Note: the PDK is modified. The flow below ran on ASAP7 with modified .lib files, in which the cells' delays, pin capacitances and power were randomly rescaled. The results are therefore not those of the original ASAP7. The other PDK files (.lef, .gds, wire RC) are unchanged.

===== src/rtl/ifetch_queue_pkg.sv =====
// Shared definitions for the instruction prefetch queue: fetch FSM states,
// datapath widths, the default reset fetch address and a PC alignment helper.
package ifetch_queue_pkg;

   localparam int INSN_W = 32;
   localparam int ADDR_W = 32;

   localparam logic [ADDR_W-1:0] DEFAULT_RESET_PC = 32'h0000_0000;

   typedef enum logic [1:0] {
      IDLE    = 2'd0,
      REQ     = 2'd1,
      DISCARD = 2'd2
   } fetch_state_t;

   // Fetch addresses are always word aligned; the low two bits are forced to zero.
   function automatic logic [ADDR_W-1:0] alignPc(input logic [ADDR_W-1:0] pc);
      return pc & ~ADDR_W'(3);
   endfunction

endpackage


===== src/rtl/ifetch_queue_fetch_fifo.sv =====
// Synchronous FIFO of {pc, insn} pairs for the prefetch queue, with a
// synchronous flush that empties it in a single cycle.
module fetch_fifo
   import ifetch_queue_pkg::*;
#(
   parameter int DEPTH = 4
) (
   input  logic                      clock,
   input  logic                      reset,
   input  logic                      i_push,
   input  logic [ADDR_W-1:0]         i_pushPc,
   input  logic [INSN_W-1:0]         i_pushInsn,
   input  logic                      i_pop,
   input  logic                      i_flush,
   output logic                      o_valid,
   output logic [ADDR_W-1:0]         o_headPc,
   output logic [INSN_W-1:0]         o_headInsn,
   output logic [$clog2(DEPTH):0]    o_count
);

   localparam int PTR_W = $clog2(DEPTH);
   localparam int CNT_W = PTR_W + 1;
   localparam logic [CNT_W-1:0] FULL_COUNT = CNT_W'(DEPTH);

   logic [ADDR_W-1:0] r_pcMem   [DEPTH];
   logic [INSN_W-1:0] r_insnMem [DEPTH];
   logic [PTR_W-1:0]  r_wrPtr;
   logic [PTR_W-1:0]  r_rdPtr;
   logic [CNT_W-1:0]  r_count;

   logic w_doPush;
   logic w_doPop;

   // Flush wins over everything; full/empty guards keep the pointers consistent.
   assign w_doPush = i_push && !i_flush && (r_count != FULL_COUNT);
   assign w_doPop  = i_pop  && !i_flush && (r_count != '0);

   always_ff @(posedge clock or posedge reset) begin
      if (reset) begin
         r_wrPtr <= '0;
         r_rdPtr <= '0;
         r_count <= '0;
      end else if (i_flush) begin
         r_wrPtr <= '0;
         r_rdPtr <= '0;
         r_count <= '0;
      end else begin
         if (w_doPush) begin
            r_wrPtr <= r_wrPtr + PTR_W'(1);
         end
         if (w_doPop) begin
            r_rdPtr <= r_rdPtr + PTR_W'(1);
         end
         case ({w_doPush, w_doPop})
            2'b10:   r_count <= r_count + CNT_W'(1);
            2'b01:   r_count <= r_count - CNT_W'(1);
            default: r_count <= r_count;
         endcase
      end
   end

   // Storage carries no reset; entries are only read while counted as valid.
   always_ff @(posedge clock) begin
      if (w_doPush) begin
         r_pcMem[r_wrPtr]   <= i_pushPc;
         r_insnMem[r_wrPtr] <= i_pushInsn;
      end
   end

   assign o_valid    = (r_count != '0);
   assign o_headPc   = r_pcMem[r_rdPtr];
   assign o_headInsn = r_insnMem[r_rdPtr];
   assign o_count    = r_count;

endmodule


===== src/rtl/ifetch_queue.sv =====
// Instruction prefetch queue: a single-outstanding-request fetch FSM that fills
// a small FIFO of {pc, insn} pairs and restarts cleanly on branch redirects.
module ifetch_queue
   import ifetch_queue_pkg::*;
#(
   parameter int                DEPTH    = 4,
   parameter logic [ADDR_W-1:0] RESET_PC = DEFAULT_RESET_PC
) (
   input  logic              clock,
   input  logic              reset,
   input  logic              redirect_valid,
   input  logic [ADDR_W-1:0] redirect_pc,
   output logic              imem_req,
   output logic [ADDR_W-1:0] imem_addr,
   input  logic              imem_ack,
   input  logic [INSN_W-1:0] imem_rdata,
   output logic              out_valid,
   input  logic              out_ready,
   output logic [ADDR_W-1:0] out_pc,
   output logic [INSN_W-1:0] out_ir
);

   localparam int CNT_W = $clog2(DEPTH) + 1;

   fetch_state_t      r_state;
   fetch_state_t      w_nextState;
   logic [ADDR_W-1:0] r_fetchPc;
   logic [ADDR_W-1:0] w_nextFetchPc;
   logic [ADDR_W-1:0] r_imemAddr;
   logic [ADDR_W-1:0] w_nextImemAddr;
   logic              r_imemReq;

   logic              w_push;
   logic              w_pop;
   logic              w_outValid;
   logic [CNT_W-1:0]  w_count;
   logic [CNT_W-1:0]  w_countNext;
   logic              w_hasCredit;
   logic [ADDR_W-1:0] w_redirectPc;
   logic [ADDR_W-1:0] w_seqPc;
   logic [ADDR_W-1:0] w_discardPc;

   // A redirect suppresses both the push of returning data and the pop of the head.
   assign w_push       = (r_state == REQ) && imem_ack && !redirect_valid;
   assign w_pop        = w_outValid && out_ready && !redirect_valid;
   assign w_countNext  = w_count + CNT_W'(w_push) - CNT_W'(w_pop);
   assign w_hasCredit  = (w_countNext < CNT_W'(DEPTH));
   assign w_redirectPc = alignPc(redirect_pc);
   assign w_seqPc      = r_imemAddr + ADDR_W'(4);
   assign w_discardPc  = redirect_valid ? w_redirectPc : r_fetchPc;

   // Next-state logic: a new request only issues when the queue is guaranteed a
   // free slot once the data returns, so the FIFO can never overflow.
   always_comb begin
      w_nextState    = r_state;
      w_nextFetchPc  = r_fetchPc;
      w_nextImemAddr = r_imemAddr;
      case (r_state)
         IDLE: begin
            if (redirect_valid) begin
               w_nextFetchPc = w_redirectPc;
            end else if (w_hasCredit) begin
               w_nextState    = REQ;
               w_nextImemAddr = r_fetchPc;
            end
         end
         REQ: begin
            if (redirect_valid) begin
               w_nextFetchPc = w_redirectPc;
               if (imem_ack) begin
                  w_nextImemAddr = w_redirectPc;
               end else begin
                  w_nextState = DISCARD;
               end
            end else if (imem_ack) begin
               w_nextFetchPc = w_seqPc;
               if (w_hasCredit) begin
                  w_nextImemAddr = w_seqPc;
               end else begin
                  w_nextState = IDLE;
               end
            end
         end
         DISCARD: begin
            w_nextFetchPc = w_discardPc;
            if (imem_ack) begin
               w_nextState    = REQ;
               w_nextImemAddr = w_discardPc;
            end
         end
         default: begin
            w_nextState = IDLE;
         end
      endcase
   end

   // The request strobe is registered alongside the state so it never glitches.
   always_ff @(posedge clock or posedge reset) begin
      if (reset) begin
         r_state    <= IDLE;
         r_fetchPc  <= RESET_PC;
         r_imemAddr <= RESET_PC;
         r_imemReq  <= 1'b0;
      end else begin
         r_state    <= w_nextState;
         r_fetchPc  <= w_nextFetchPc;
         r_imemAddr <= w_nextImemAddr;
         r_imemReq  <= (w_nextState != IDLE);
      end
   end

   fetch_fifo #(
      .DEPTH (DEPTH)
   ) u_fifo (
      .clock      (clock),
      .reset      (reset),
      .i_push     (w_push),
      .i_pushPc   (r_imemAddr),
      .i_pushInsn (imem_rdata),
      .i_pop      (w_pop),
      .i_flush    (redirect_valid),
      .o_valid    (w_outValid),
      .o_headPc   (out_pc),
      .o_headInsn (out_ir),
      .o_count    (w_count)
   );

   assign imem_req  = r_imemReq;
   assign imem_addr = r_imemAddr;
   assign out_valid = w_outValid;

endmodule


===== config.mk =====
export PLATFORM = asap7
export DESIGN_NAME = ifetch_queue
export DESIGN_NICKNAME = d
export VERILOG_FILES = /design/src/rtl/ifetch_queue_pkg.sv /design/src/rtl/ifetch_queue_fetch_fifo.sv /design/src/rtl/ifetch_queue.sv
export SDC_FILE = /design/constraint.sdc
export NUM_CORES = 1
export LEC_CHECK = 0
export ABC_AREA = 1
export BC_NLDM_LIB_FILES = /design/modified/asap7sc7p5t_AO_RVT_FF_nldm_211120.lib /design/modified/asap7sc7p5t_INVBUF_RVT_FF_nldm_220122.lib /design/modified/asap7sc7p5t_OA_RVT_FF_nldm_211120.lib /design/modified/asap7sc7p5t_SIMPLE_RVT_FF_nldm_211120.lib /design/modified/asap7sc7p5t_SEQ_RVT_FF_nldm_220123.lib
export CAP_MARGIN = 20
export CORE_MARGIN = 1
export CORE_UTILIZATION = 60
export CORNER = BC
export DETAILED_ROUTE_END_ITERATION = 8
export DONT_BUFFER_PORTS = 1
export PLACE_DENSITY = 0.78
export SLEW_MARGIN = 20
export SYNTH_ARGS = -nofsm -noshare
export SYNTH_HDL_FRONTEND = slang
export SYNTH_SLANG_ARGS = --single-unit

===== constraint.sdc =====
# times in ps, capacitances in fF
create_clock -name clock -period 610 [get_ports clock]
set_input_delay 91.5 -clock clock [delete_from_list [all_inputs] [get_ports clock]]
set_output_delay 91.5 -clock clock [all_outputs]
set_load 2 [all_outputs]

===== asap7_excerpts/config.mk =====
# Some lines of asap7/config.mk
# The design's config.mk overrides what is set with ?=.
export DONT_USE_CELLS          = *x1p*_ASAP7* *xp*_ASAP7*
export DONT_USE_CELLS          += SDF* ICG*
export MIN_ROUTING_LAYER       ?= M2
export MIN_CLK_ROUTING_LAYER   ?= M4
export MAX_ROUTING_LAYER       ?= M7

===== asap7_excerpts/tech.lef =====
# Some lines of asap7/lef/asap7_tech_1x_201209.lef
LAYER M1
  TYPE ROUTING ;
  DIRECTION VERTICAL ;
  PITCH 0.036 ;
  WIDTH 0.018 ;
END M1
LAYER M2
  TYPE ROUTING ;
  DIRECTION HORIZONTAL ;
  WIDTH 0.018 ;
  PITCH 0.045 0.036 ;
END M2
LAYER M3
  TYPE ROUTING ;
  DIRECTION VERTICAL ;
  PITCH 0.036 ;
  WIDTH 0.018 ;
END M3
LAYER M4
  TYPE ROUTING ;
  DIRECTION HORIZONTAL ;
  PITCH 0.048 ;
  WIDTH 0.024 ;
END M4
LAYER M5
  TYPE ROUTING ;
  DIRECTION VERTICAL ;
  PITCH 0.048 ;
  WIDTH 0.024 ;
END M5
LAYER M6
  TYPE ROUTING ;
  DIRECTION HORIZONTAL ;
  PITCH 0.064 ;
  WIDTH 0.032 ;
END M6
LAYER M7
  TYPE ROUTING ;
  DIRECTION VERTICAL ;
  PITCH 0.064 ;
  WIDTH 0.032 ;
  TYPE ROUTING ;
  DIRECTION VERTICAL ;
END M7
# Some lines of asap7/lef/asap7sc7p5t_28_R_1x_220121a.lef
SITE asap7sc7p5t
  CLASS CORE ;
  SIZE 0.054 BY 0.270 ;
END asap7sc7p5t

===== asap7_excerpts/setRC.tcl =====
# Some lines of asap7/setRC.tcl
# kohm/um and fF/um, for estimates until the routed wires are extracted.
set_layer_rc -layer M2 -resistance 4.62311E-02 -capacitance 1.84542E-01
set_layer_rc -layer M3 -resistance 3.63251E-02 -capacitance 1.53955E-01
set_layer_rc -layer M4 -resistance 2.03083E-02 -capacitance 1.89434E-01
set_layer_rc -layer M5 -resistance 1.93005E-02 -capacitance 1.71593E-01
set_layer_rc -layer M6 -resistance 1.18619E-02 -capacitance 1.76146E-01
set_layer_rc -layer M7 -resistance 1.25311E-02 -capacitance 1.47030E-01
set_wire_rc -signal -resistance 3.23151E-02 -capacitance 1.73323E-01
set_wire_rc -clock -resistance 5.13971E-02 -capacitance 1.44549E-01

===== asap7_excerpts/modified/cells.lib =====
/* modified .lib: these are not the original PDK's values */
/* Excerpt of the modified library that the flow read. It holds, for a selection of cell families,
   the type with the most total area after synthesis (run 1). Some cells of the worst setup path
   after synthesis (run 1) are included. Some of that path's arcs have their delay table, with only
   the index points near the path's slews and loads. Further tables are examples, with their first
   few index points only. All files have the units and conditions of the first. Everything else is
   left out. */
/* /design/modified/asap7sc7p5t_AO_RVT_FF_nldm_211120.lib (modified) */
library (asap7sc7p5t_AO_RVT_FF_nldm_211120) {
  delay_model : table_lookup;
  capacitive_load_unit (1,ff);
  leakage_power_unit : "1pW";
  time_unit : "1ps";
  voltage_unit : "1V";
  nom_voltage : 0.77;
  lu_table_template (delay_template_7x7_x1) {
    variable_1 : input_net_transition;
    variable_2 : total_output_net_capacitance;
  }
  power_lut_template (power_template_7x7_x1) {
    variable_1 : input_transition_time;
    variable_2 : total_output_net_capacitance;
  }
  cell (AO21x1_ASAP7_75t_R) {
    area : 0.08748;
    leakage_power () {
      value : 77.0942;
    }
    pin (Y) {
      direction : output;
      function : "(A1 * A2) + (B)";
      max_capacitance : 46.08;
      internal_power () {
        related_pin : "B";
        when : "(!A1 * !A2)";
        rise_power (power_template_7x7_x1) {
          index_1 ("5, 10, 20");
          index_2 ("0.72, 1.44, 2.88");
          values ( \
            "0.0822116, 0.0860792, 0.0894333", \
            "0.0782641, 0.0814466, 0.0849182", \
            "0.0759528, 0.0788377, 0.082504" \
          );
        }
      }
    }
    pin (A1) {
      direction : input;
      capacitance : 0.582808;
    }
    pin (A2) {
      direction : input;
      capacitance : 0.596123;
    }
    pin (B) {
      direction : input;
      capacitance : 0.596395;
    }
  }
  cell (AOI21x1_ASAP7_75t_R) {
    area : 0.11664;
    pin (Y) {
      direction : output;
      function : "(!A1 * !B) + (!A2 * !B)";
      max_capacitance : 23.04;
      timing () {
        related_pin : "A2";
        timing_sense : negative_unate;
        timing_type : combinational;
        cell_rise (delay_template_7x7_x1) {
          index_1 ("5, 10, 20");
          index_2 ("2.88, 5.76, 11.52, 23.04");
          values ( \
            "19.1831, 29.8576, 51.1552, 93.733", \
            "20.9668, 31.6363, 53.0275, 95.5684", \
            "24.4738, 35.2488, 56.6089, 99.1277" \
          );
        }
      }
    }
    pin (A1) {
      direction : input;
      capacitance : 1.1654;
    }
    pin (A2) {
      direction : input;
      capacitance : 1.02438;
    }
    pin (B) {
      direction : input;
      capacitance : 1.16712;
    }
  }
}
/* /design/modified/asap7sc7p5t_INVBUF_RVT_FF_nldm_220122.lib (modified) */
library (asap7sc7p5t_INVBUF_RVT_FF_nldm_211120) {
  lu_table_template (delay_template_7x7_x1) {
    variable_1 : input_net_transition;
    variable_2 : total_output_net_capacitance;
  }
  cell (BUFx12f_ASAP7_75t_R) {
    area : 0.26244;
    pin (Y) {
      direction : output;
      function : "A";
      max_capacitance : 368.64;
      timing () {
        related_pin : "A";
        timing_sense : positive_unate;
        timing_type : combinational;
        cell_fall (delay_template_7x7_x1) {
          index_1 ("20, 40, 80");
          index_2 ("11.52, 23.04, 46.08");
          values ( \
            "16.5775, 19.2066, 23.8296", \
            "20.5379, 23.2541, 27.9576", \
            "26.0994, 28.9673, 33.8123" \
          );
        }
      }
    }
    pin (A) {
      direction : input;
      capacitance : 2.70582;
    }
  }
  cell (BUFx2_ASAP7_75t_R) {
    area : 0.0729;
    leakage_power () {
      value : 43.4893;
    }
    pin (Y) {
      direction : output;
      function : "A";
      max_capacitance : 92.16;
    }
    pin (A) {
      direction : input;
      capacitance : 0.600124;
    }
  }
  cell (INVx1_ASAP7_75t_R) {
    area : 0.04374;
    leakage_power () {
      value : 30.3331;
    }
    pin (Y) {
      direction : output;
      function : "!A";
      max_capacitance : 46.08;
      timing () {
        related_pin : "A";
        timing_sense : negative_unate;
        timing_type : combinational;
        cell_rise (delay_template_7x7_x1) {
          index_1 ("5, 10");
          index_2 ("0.72, 1.44, 2.88");
          values ( \
            "4.73622, 6.5371, 10.0635", \
            "6.08402, 8.07062, 11.5811" \
          );
        }
      }
    }
    pin (A) {
      direction : input;
      capacitance : 0.861482;
    }
  }
}
/* /design/modified/asap7sc7p5t_OA_RVT_FF_nldm_211120.lib (modified) */
library (asap7sc7p5t_OA_RVT_FF_nldm_211120) {
  lu_table_template (delay_template_7x7_x1) {
    variable_1 : input_net_transition;
    variable_2 : total_output_net_capacitance;
  }
  cell (OA21x2_ASAP7_75t_R) {
    area : 0.10206;
    leakage_power () {
      value : 112.473;
    }
    pin (Y) {
      direction : output;
      function : "(A1 * B) + (A2 * B)";
      max_capacitance : 92.16;
      timing () {
        related_pin : "A1";
        timing_sense : positive_unate;
        timing_type : combinational;
        cell_rise (delay_template_7x7_x1) {
          index_1 ("5, 10, 20");
          index_2 ("1.44, 2.88, 5.76");
          values ( \
            "21.6187, 25.1166, 31.1082", \
            "23.6388, 27.1375, 33.1244", \
            "27.5118, 30.9745, 36.9492" \
          );
        }
      }
    }
    pin (A1) {
      direction : input;
      capacitance : 0.766763;
    }
    pin (A2) {
      direction : input;
      capacitance : 0.804128;
    }
    pin (B) {
      direction : input;
      capacitance : 0.789038;
    }
  }
}
/* /design/modified/asap7sc7p5t_SIMPLE_RVT_FF_nldm_211120.lib (modified) */
library (asap7sc7p5t_SIMPLE_RVT_FF_nldm_250407) {
  lu_table_template (delay_template_7x7) {
    variable_1 : input_net_transition;
    variable_2 : total_output_net_capacitance;
  }
  power_lut_template (power_template_7x7) {
    variable_1 : input_transition_time;
    variable_2 : total_output_net_capacitance;
  }
  cell (AND2x2_ASAP7_75t_R) {
    area : 0.08748;
    cell_leakage_power : 55.7476;
    leakage_power () {
      value : 55.7476;
    }
    pin (Y) {
      direction : output;
      function : "(A * B)";
      max_capacitance : 92.16;
      timing () {
        related_pin : "A";
        timing_sense : positive_unate;
        timing_type : combinational;
        cell_rise (delay_template_7x7) {
          index_1 ("5, 10");
          index_2 ("1.44, 2.88");
          values ( \
            "12.9006, 15.1096", \
            "13.7617, 15.9686" \
          );
        }
      }
    }
    pin (A) {
      direction : input;
      capacitance : 0.616424;
    }
    pin (B) {
      direction : input;
      capacitance : 0.628942;
    }
  }
  cell (NAND2x1_ASAP7_75t_R) {
    area : 0.08748;
    cell_leakage_power : 35.7812;
    leakage_power () {
      value : 35.7812;
    }
    pin (Y) {
      direction : output;
      function : "(!A) + (!B)";
      max_capacitance : 46.08;
      timing () {
        related_pin : "A";
        timing_sense : negative_unate;
        timing_type : combinational;
        cell_rise (delay_template_7x7) {
          index_1 ("5, 10, 20");
          index_2 ("0.72, 1.44");
          values ( \
            "11.4773, 14.4407", \
            "13.9031, 16.8841", \
            "18.1956, 21.7425" \
          );
        }
      }
    }
    pin (A) {
      direction : input;
      capacitance : 1.32715;
    }
    pin (B) {
      direction : input;
      capacitance : 1.32908;
    }
  }
  cell (NOR2x1_ASAP7_75t_R) {
    area : 0.08748;
    cell_leakage_power : 44.038;
    leakage_power () {
      value : 44.038;
    }
    pin (Y) {
      direction : output;
      function : "(!A * !B)";
      max_capacitance : 46.08;
      internal_power () {
        related_pin : "B";
        rise_power (power_template_7x7) {
          index_1 ("5, 10, 20");
          index_2 ("0.72, 1.44");
          values ( \
            "0.594433, 0.60817", \
            "0.579159, 0.590551", \
            "0.57646, 0.58224" \
          );
        }
      }
    }
    pin (A) {
      direction : input;
      capacitance : 1.547;
    }
    pin (B) {
      direction : input;
      capacitance : 1.56795;
    }
  }
  cell (NOR2x2_ASAP7_75t_R) {
    area : 0.1458;
    pin (Y) {
      direction : output;
      function : "(!A * !B)";
      max_capacitance : 92.16;
      timing () {
        related_pin : "A";
        timing_sense : negative_unate;
        timing_type : combinational;
        cell_fall (delay_template_7x7) {
          index_1 ("10, 20, 40, 80");
          index_2 ("1.44, 2.88, 5.76, 11.52, 23.04");
          values ( \
            "7.77093, 9.44334, 12.6473, 18.9098, 31.3177", \
            "9.85835, 11.9784, 15.5369, 21.8459, 34.2679", \
            "12.6753, 15.4638, 20.081, 27.5914, 40.2194", \
            "16.5017, 20.1036, 26.1792, 36.0282, 51.5181" \
          );
        }
      }
    }
    pin (A) {
      direction : input;
      capacitance : 2.9938;
    }
    pin (B) {
      direction : input;
      capacitance : 3.16174;
    }
  }
  cell (OR2x2_ASAP7_75t_R) {
    area : 0.08748;
    pin (Y) {
      direction : output;
      function : "(A) + (B)";
      max_capacitance : 92.16;
      timing () {
        related_pin : "A";
        timing_sense : positive_unate;
        timing_type : combinational;
        cell_rise (delay_template_7x7) {
          index_1 ("5, 10, 20");
          index_2 ("1.44, 2.88");
          values ( \
            "12.1411, 14.1431", \
            "13.4677, 15.4646", \
            "15.968, 17.9648" \
          );
        }
      }
    }
    pin (A) {
      direction : input;
      capacitance : 0.803767;
    }
    pin (B) {
      direction : input;
      capacitance : 0.800859;
    }
  }
  cell (OR3x1_ASAP7_75t_R) {
    area : 0.08748;
    cell_leakage_power : 34.2191;
    leakage_power () {
      value : 34.2191;
    }
    pin (Y) {
      direction : output;
      function : "(A) + (B) + (C)";
      max_capacitance : 46.08;
      timing () {
        related_pin : "A";
        timing_sense : positive_unate;
        timing_type : combinational;
        cell_fall (delay_template_7x7) {
          index_1 ("20, 40");
          index_2 ("1.44, 2.88");
          values ( \
            "20.9369, 24.5578", \
            "24.7966, 28.5107" \
          );
        }
      }
    }
    pin (A) {
      direction : input;
      capacitance : 0.915173;
    }
    pin (B) {
      direction : input;
      capacitance : 0.858462;
    }
    pin (C) {
      direction : input;
      capacitance : 0.904775;
    }
  }
  cell (TIEHIx1_ASAP7_75t_R) {
    area : 0.04374;
    cell_leakage_power : 0.527556;
    leakage_power () {
      value : 0.527556;
    }
    pin (H) {
      direction : output;
      function : "1";
    }
  }
  cell (XOR2x2_ASAP7_75t_R) {
    area : 0.16038;
    cell_leakage_power : 115.136;
    leakage_power () {
      value : 115.136;
    }
    pin (Y) {
      direction : output;
      function : "(A * !B) + (!A * B)";
      max_capacitance : 92.16;
      timing () {
        related_pin : "A";
        timing_sense : non_unate;
        timing_type : combinational;
        cell_rise (delay_template_7x7) {
          index_1 ("5, 10, 20");
          index_2 ("1.44, 2.88");
          values ( \
            "33.5634, 37.3197", \
            "35.6954, 39.4577", \
            "39.4032, 43.1687" \
          );
        }
      }
    }
    pin (A) {
      direction : input;
      capacitance : 1.07549;
    }
    pin (B) {
      direction : input;
      capacitance : 1.16828;
    }
  }
}
/* /design/modified/asap7sc7p5t_SEQ_RVT_FF_nldm_220123.lib (modified) */
library (asap7sc7p5t_SEQ_RVT_FF_nldm_220123) {
  lu_table_template (delay_template_7x7) {
    variable_1 : input_net_transition;
    variable_2 : total_output_net_capacitance;
  }
  power_lut_template (passive_power_template_7x1) {
    variable_1 : input_transition_time;
  }
  cell (DFFHQNx1_ASAP7_75t_R) {
    area : 0.2916;
    leakage_power () {
      value : 78.363;
    }
    pin (QN) {
      direction : output;
      function : "IQN";
      max_capacitance : 46.08;
      timing () {
        related_pin : "CLK";
        timing_sense : non_unate;
        timing_type : rising_edge;
        cell_rise (delay_template_7x7) {
          index_1 ("5, 10, 20");
          index_2 ("0.72, 1.44");
          values ( \
            "29.0292, 31.8941", \
            "30.3819, 33.2126", \
            "32.5869, 35.4535" \
          );
        }
      }
    }
    pin (CLK) {
      direction : input;
      capacitance : 0.50635;
      internal_power () {
        when : "(!D * !QN)";
        fall_power (passive_power_template_7x1) {
          index_1 ("5, 10");
          values ( \
            "0.452562, 0.448909" \
          );
        }
      }
    }
    pin (D) {
      direction : input;
      capacitance : 0.602709;
    }
    ff (IQN,IQNN) {
      clocked_on : "CLK";
      next_state : "!D";
    }
  }
}

# results with the modified .lib
# --- Cells and area after synthesis (run 1), for the excerpt's cell types ---
synth_cell_usage:
  columns: ["cell", "n", "total_area_um2"]
  rows:
  - ["DFFHQNx1", 256, 74.650]
  - ["AO21x1", 544, 47.589]
  - ["NOR2x1", 405, 35.429]
  - ["BUFx2", 129, 9.404]
  - ["AND2x2", 86, 7.523]
  - ["NAND2x1", 80, 6.998]
  - ["OA21x2", 48, 4.899]
  - ["INVx1", 102, 4.461]
  - ["AOI21x1", 29, 3.383]
  - ["OR3x1", 10, 0.875]
  - ["BUFx12f", 3, 0.787]
  - ["OR2x2", 6, 0.525]
  - ["NOR2x2", 3, 0.437]
  - ["XOR2x2", 1, 0.160]
  - ["TIEHIx1", 1, 0.044]
  - ["other types (16)", 233, 46.437]
  - ["total", 1936, 243.603]

# --- Slew, load and delay along the worst setup path after synthesis (run 1) ---
# OpenSTA, ideal clock, no wires.
synth_launch:
  path_kind: "in2reg"
  input_arrival_ps: 91.5
synth_arcs:
  columns: ["cell", "arc", "edge_in_out", "in_slew_ps", "load_cap_fF", "arc_delay_ps", "out_arrival_ps"]
  rows:
  - ["BUFx6f", "A->Y", "rise->rise", 0.0, 8.02, 11.1, 102.6]
  - ["NOR2x2", "A->Y", "rise->fall", 10.1, 5.35, 12.2, 114.8]
  - ["AOI21x1", "A2->Y", "fall->rise", 16.5, 3.54, 25.7, 140.5]
  - ["NOR2x1", "B->Y", "rise->fall", 42.3, 2.94, 18.9, 159.4]
  - ["OR3x1", "A->Y", "fall->fall", 22.4, 1.74, 22.1, 181.6]
  - ["AOI21x1", "A2->Y", "fall->rise", 11.6, 7.11, 37.2, 218.8]
  - ["NOR2x2", "A->Y", "rise->fall", 67.9, 12.36, 34.5, 253.3]
  - ["BUFx12f", "A->Y", "fall->fall", 43.1, 14.42, 21.6, 275.0]
  - ["NOR2x1", "B->Y", "fall->rise", 10.7, 0.79, 7.0, 282.0]
  - ["OR2x2", "A->Y", "rise->rise", 8.7, 0.60, 12.0, 294.0]
synth_capture:
  t_arrival_ps: 294.0
  t_required_ps: 597.5
  slack_ps: 303.5

# results with the modified .lib
==> results of run 1 <==
## power by group through the flow
stage / registers (mW) / logic, mW / clock network (mW)
5_1_grt: 1.17 / 1.94 / 0.735
4_1_cts: 1.15 / 1.85 / 0.709
6_report: 1.16 / 1.85 / 0.703
3_3_place_gp: 1.16 / 1.83 / 0
3_5_place_dp: 1.17 / 1.84 / 0
2_1_floorplan: 1.13 / 1.74 / 0
## cell type report
cell class,count,area [sq um],share of cell area
Multi-Input combinational cell,1364,126,0.496
Sequential cell,330,103,0.405
Clock buffer,66,9.49,0.0374
Inverter,103,4.58,0.0180
Tap cell,148,4.32,0.0170
Timing Repair Buffer,23,3.59,0.0141
Tie cell,74,3.24,0.0128
Clock inverter,1,0.0583,0.000230
## logic make-up (layout without fill, tap and decap cells)
logic type,after synthesis,after routing,synth area share
buffers and inverters,241,193,0.0636
AO/OA/AOI/OAI,699,699,0.273
AND/OR/NAND/NOR,664,664,0.241
flip-flops,330,330,0.422
other,1,74,0.000180
XOR/XNOR,1,1,0.000658
## worst register-to-register path, stage delays in order, from the launching register on
cell         delay [ps]
DFFASRHQNx1          60
INVx1                29
NOR2x1               39
NOR2x1               50
NOR2x1               21
AOI21x1              48
NOR2x2               64
BUFx6f               47
AND2x2               26
OR2x2                13
## how the worst max path moves through the flow
| stage | from | to | slack, ps | cells past startpoint |
|---|---|---|---|---|
| final | r_state[0]$_DFF_PP0_ | imem_addr[27]$_DFFE_PP0P_ | 208 | 9 |
| after detailed placement | r_state[0]$_DFF_PP0_ | imem_addr[20]$_DFFE_PP0P_ | 216 | 9 |
| after CTS | r_state[0]$_DFF_PP0_ | imem_addr[27]$_DFFE_PP0P_ | 212 | 9 |
| after global placement | r_state[0]$_DFF_PP0_ | imem_addr[20]$_DFFE_PP0P_ | 218 | 9 |
| after floorplan | redirect_valid | imem_addr[27]$_DFFE_PP0P_ | 304 | 10 |
| after global routing | r_state[0]$_DFF_PP0_ | imem_addr[27]$_DFFE_PP0P_ | 190 | 9 |
## synth_stat cells, types with 2 or more instances
cell	instances
INVx1	102
BUFx2	129
NOR3x1	4
AND3x1	59
OA22x2	20
DFFASRHQNx1	74
NOR2x2	3
AND4x1	9
OR2x2	6
NAND2x1	80
BUFx12f	3
OA21x2	48
AO22x1	7
OR3x1	10
AOI22x1	26
NOR2x1	405
BUFx6f	4
DFFHQNx1	256
OAI21x1	20
BUFx3	2
AO32x1	3
AO21x1	544
AND2x2	86
AOI21x1	29
## flip-flops by register name, summed over array words and instances (netlist names)
name and cells:
u_fifo.r_rdPtr 2, u_fifo.r_insnMem 128, r_fetchPc 32, u_fifo.r_wrPtr 2, u_fifo.r_pcMem 128, imem_addr 32
u_fifo.o_count 3, imem_req 1, r_state 2
## routing by layer
layer,global-route usage,up-vias,wire (microns)
M7,0,-,0
M6,0,0,0
M1,-,6366,-
M2,0.277,8853,1790
M4,0.0368,170,619
M5,0.0324,0,185
M3,0.251,997,2430
==> summary.md, run 1 <==
| Metric | Value |
|---|---|
| Outcome | completed |
| Drt drc | 0 |
| Die Ht | 22.1 microns |
| Nets | approximately 2000 |
| Post-route clock period utilization | 0.659 |
| Reg2reg start | r_state[0]$_DFF_PP0_ |
| Final instance count without filler cells | 2109 |
| Minimum clock period after layout | 402 ps |
| CP Launch Type | flip-flop |
| Post-route setup slack | 208 ps |
| Slowest CP cell | NOR2x2 |
| Synth Warn # | 1 |
| Clock transition at path regs | 10 ps |
| Global route total overflow | 0 |
| Worst-path cell chain | INVx1 -> NOR2x1 -> NOR2x1 -> NOR2x1 -> AOI21x1 -> NOR2x2 -> BUFx6f -> AND2x2 -> OR2x2 |
| Crit. End Element | flip-flop |
| Leak | 106 nW |
| Setup-failing EPs final | 0 |
| Util after Layout | 0.632 |
| CP dominant cell by count | NOR2x1 |
| Share of the yosys chip area belonging to registers | 0.422 |
| Starting DRT DRC Count | 346 |
| Gate Count Post-Synth | approximately 1900 |
| Asr flop ratio synth | 0.224 |
| Hold buffer count at cts | 0 |
| Number of global-route vias before repair | 14900 |
| Worst skew pair latency | 65 ps |
| CTS H-tree depth | 2 |
| Full die area | 491 sq um |
| PostCTS Resize Cnt | 0 |
| Synth top area cells | DFFHQNx1 31%, AO21x1 20%, NOR2x1 15% |
| Internal power | 1.97 mW |
| Crit-path max cell delay | 64 ps |
| Switching Share | 0.467 |
| Overall Power | approximately 3.7 mW |
| Vias per Instance | approximately 7.8 |
| Total CTS buffers | 38 |
| Hold slack final | 15.7 ps |
| Sequential cell fraction of total power | 0.312 |
| Max cap viols | 0 |
| Hpwl dp | 3230 microns |
| First-pass GRT wire length | 7720 microns |
| Dpl ws | 216 ps |
| Worst path top cell family by delay | simple AND/OR/NAND/NOR gates |
| Routed WL per cell | 2.38 microns |
| Routed wire length | between 5000 and 6000 microns |
| Setup repair after global routing missed its margin | no |
| Clock share of power | 0.190 |
| Setup CP Type | reg -> reg |
| IO Port Bufs | 0 |
| Commonest cells after routing, fill and taps aside | 544 x AO21x1, 405 x NOR2x1, 256 x DFFHQNx1 |
| Crit Path Max Fanout | 29 |
| Yosys cell types | 31 |
| Reg2reg path depth | 9 |
| Clock sinks | 330 |
| Slew HR | 0.359 |
| Standard-cell row count | 74 |
| Final Hold Fails | 0 |
| Prevailing post-synth register cell | DFFHQNx1 |
| Worst EP required | 670 ps |
| Initial core utilization | 0.607 |
| Design area | 254 sq um |
| Synth Register Bits | 330 |
| Buf/Inv on CP | 2 |
| Commonest non-fill, non-tap cell in the layout | AO21x1 |
| Max IR drop VDD | about 0.0040 V |
| Final Skew | roughly 4.3 ps |
| Comb pwr share | 0.498 |
| Mapped Area | 244 sq um |
| Die Wd | between 20 and 25 microns |
| Placed cells | 2037 |
| Setup Buffers After CTS | 0 |
| Max Transition Viols Final | 0 |
| Drt first pass iters | 4 |
| Final ANT Viol Nets | 0 |
| Vias | 16400 |
| Power Dens Cells | 14600 nW/um^2 |
| Share of cells above drive strength 1 | 0.134 |
| FILL cells | around 2100 |
| GP Congestion | roughly 0.6 |
| Top-area cell type share of the netlist area | 0.306 |
| Root Driver | BUFx4 |
| CORE AREA | 401 sq um |
| Placed cell area | 243 sq um |
| Area grow syn2layout | 4.18% |
| CTS Buffer Depth | 3 |
| Psw | 1.73 mW |
| # diodes | 0 |
| Largest net degree at the start of global routing | around 130 |
| Max Clock Freq | 2490 MHz |
| Post-Syn Area per Cell | 0.126 sq um |
| CP arrival | 462 ps |
| Reg2Reg Capture Point | imem_addr[27]$_DFFE_PP0P_ |
| Total track usage | 0.122 |
| Worst-Margin Slew | 205 ps |
| Reg2Reg Setup Slack | 208 ps |
| IO Pins | 167 |
| TritonCTS clock tree | done |
| Hold crit path type | in -> async |
| Setup TNS | 0 ps |
| Cell taking the most area after synthesis | DFFHQNx1 |
Note: power is estimated with default switching activity, not from simulation.
==> run 2: changes to the inputs <==
==> constraint.sdc (replaced) <==
# times in ps, capacitances in fF
create_clock -name clock -period 380 [get_ports clock]
set_input_delay 57 -clock clock [delete_from_list [all_inputs] [get_ports clock]]
set_output_delay 57 -clock clock [all_outputs]
set_load 2 [all_outputs]
# results with the modified .lib
==> run 2 against run 1 <==
Non-clock buffer count grew 52. Utilization grew 0.65 points. Count of clock-buffer cells in the layout shrank 11. Critical path depth shrank 4. Clock power grew 51%. Sequential share of layout area shrank 0.41 points. Hold slack lost 6.6 ps. Total power grew 60%. Die area is the same. Cell area grew 1.0%. Cell count grew 2.0%. Critical endpoint is now out_ir[14]. Largest power group unchanged.
==> summary.md, run 2 (synthesized netlist as in run 1, its figures left out) <==
| Metric | Value |
|---|---|
| Outcome | completed |
| Area of the multi-input gates | 126 sq um (unchanged) |
| TritonCTS clock tree | done |
| Full die area | 491 sq um (unchanged) |
| Setup TNS | 0 ps (unchanged) |
| Standard-cell row count | 74 (unchanged) |
| Total CTS buffers | 37 (-2.6%) |
| Die Wd | 22.1 microns (unchanged) |
| Post-route clock period utilization | 0.946 |
| Commonest non-fill, non-tap cell in the layout | AO21x1 |
| Leak | 107 nW (+0.81%) |
| Die Ht | 22.1 microns (unchanged) |
| Share of cells above drive strength 1 | 0.153 (+0.0186) |
| Final Skew | 4.80 ps (+0.462 ps) |
| FILL cells | 2076 (-2.6%) |
| Routed wire length | 5050 microns (+0.46%) |
| Crit. End Element | output pin |
| Max IR drop VDD | 0.00747 V (+88%) |
| Routed WL per cell | 2.35 microns (-1.5%) |
| CP arrival | 303 ps (-159 ps) |
| Worst path top cell family by delay | buffers and inverters |
| Crit Path Max Fanout | 84 (+190%) |
| CTS H-tree depth | 2 (unchanged) |
| Slowest CP cell | DFFASRHQNx1 |
| First-pass GRT wire length | 7830 microns (+1.4%) |
| GP Congestion | 0.598 (+1.4%) |
| Setup-failing EPs final | 0 (unchanged) |
| Worst EP required | 323 ps (-347 ps) |
| Drt first pass iters | 4 (unchanged) |
| Placed cell area | 245 sq um (+0.85%) |
| Area grow syn2layout | 5.25% |
| Setup CP Type | reg -> out |
| Max cap viols | 0 (unchanged) |
| IO Port Bufs | 0 (unchanged) |
| Crit-path max cell delay | 43 ps (-21 ps) |
| Max Transition Viols Final | 0 (unchanged) |
| Root Driver | BUFx4 |
| Setup repair after global routing missed its margin | no |
| CTS Buffer Depth | 3 (unchanged) |
| Buf/Inv on CP | 2 (unchanged) |
| Post-route setup slack | 20.5 ps (-188 ps) |
| Reg2reg path depth | 10 (+1) |
| Worst skew pair latency | 65 ps (about the same) |
| Worst-Margin Slew | 162 ps (-43.0 ps) |
| Initial core utilization | 0.607 (unchanged) |
| IO Pins | 167 (unchanged) |
| Design area | 256 sq um (+1.0%) |
| Register area | 103 sq um (unchanged) |
| M4 Wirelength | 631 microns (+1.9%) |
| Nets | 2054 (+2.5%) |
| Minimum clock period after layout | 360 ps |
| Global route total overflow | 0 (unchanged) |
| Final Hold Fails | 0 (unchanged) |
| Vias per Instance | 7.83 (+0.72%) |
| Power Dens Cells | 23100 nW/um^2 (+58%) |
| Slew HR | 0.494 (+0.135) |
| Drt drc | 0 (unchanged) |
| Critical path depth in cells | 5 (-4) |
| Clock transition at path regs | 12 ps (about the same) |
| Setup Buffers After CTS | 0 (unchanged) |
| Hpwl dp | 3350 microns (+3.5%) |
| Largest net degree at the start of global routing | 85 (-35%) |
| Placed cells | 2058 (+1.0%) |
| M2 Routed Length | 1840 microns (+3.0%) |
| Number of global-route vias before repair | 15100 (+1.6%) |
| Worst-path cell chain | BUFx6f -> BUFx6f -> AO21x1 -> AO21x1 -> NAND2x1 |
| Total track usage | 0.123 (+0.00111) |
| Vias | 16800 (+2.8%) |
| Dpl ws | 55.3 ps (-160 ps) |
| Hold crit path type | in -> async |
| Leading registers by flop count | u_fifo.r_insnMem: 128 flops, u_fifo.r_pcMem: 128 flops |
| Final instance count without filler cells | 2152 (+2.0%) |
| PostCTS Resize Cnt | 0 (unchanged) |
| Commonest cells after routing, fill and taps aside | 544 x AO21x1, 405 x NOR2x1, 256 x DFFHQNx1 |
| WL M3 | 2430 microns (-0.16%) |
| CORE AREA | 401 sq um (unchanged) |
| Max Clock Freq | 2780 MHz |
| CP Launch Type | flip-flop |
| # diodes | 0 (unchanged) |
| Final ANT Viol Nets | 0 (unchanged) |
| Clock sinks | 330 (unchanged) |
| Starting DRT DRC Count | 382 (+10%) |
| Overall Power | 5.93 mW (+60%) |
[run 2: changes by cell type in the layout (fill, tap and decap cells not counted), sizes merged]
| cell | previous run | this run |
|---|---|---|
| INV | 104 | 106 |
| BUF | 89 | 130 |
[run 2: report_power, final]
group / internal, mW / switching (mW) / total (mW) / leakage [nW]
logic: 1.15 / 1.87 / 3.02 / 80.6
clock network: 0.614 / 0.449 / 1.06 / 3.69
registers: 1.37 / 0.481 / 1.85 / 22.8
[run 2: layer usage]
layer  share of wire  vias up  GRT usage
M1                 -     6460          -
M2              0.36     9104      0.288
M3              0.48     1120      0.251
M4              0.13      156     0.0376
M5             0.029        0     0.0267
M6                 0        0          0
M7                 0        -          0
[run 2: metrics by stage]
step / hold slack, ps / utilization
floorplan: 37.9 / -
global placement: 39.1 / 0.610
detailed placement: 39.5 / 0.610
CTS: 6.97 / 0.637
global route: 6.28 / 0.639
finish: 9.12 / 0.639
[run 2: repair_timing]
action,in CTS,in global routing
hold endpoints to repair,127,9
setup endpoints to repair,0,0
hold buffers,33,1
[run 2: path summary, 6_finish.rpt]
check,start,endpoint,slack [ps]
worst max-delay path,u_fifo.r_rdPtr[0]$_DFFE_PP0P_,out_ir[14],20
worst min-delay path,reset,u_fifo.o_count[0]$_DFFE_PP0P_,9
worst max register to register,r_state[1]$_DFF_PP0_,imem_addr[24]$_DFFE_PP0P_,45
worst min register to register,r_fetchPc[2]$_DFFE_PP0P_,r_fetchPc[2]$_DFFE_PP0P_,40
max in group asynchronous,reset,imem_addr[21]$_DFFE_PP0P_,308
min in group clock,imem_ack,r_state[0]$_DFF_PP0_,11
[run 2: worst reg2reg max path, stage by stage (launching register included)]
cell         delay (ps)
DFFASRHQNx1          58
INVx4                15
NOR2x2               11
AND2x2               22
AND3x1               17
OR3x1                22
AOI21x1              46
NOR2x2               50
BUFx6f               27
AND3x1               47
NOR2x1                7
[run 2: cell type report]
type	count	share of cell area
clock buffers	55	0.0329
clock inverters	3	0.000796
inverters	103	0.0179
multi-input cells	1364	0.491
flip-flops and latches	330	0.401
well taps	148	0.0168
tie cells	74	0.0126
repair buffers	75	0.0277
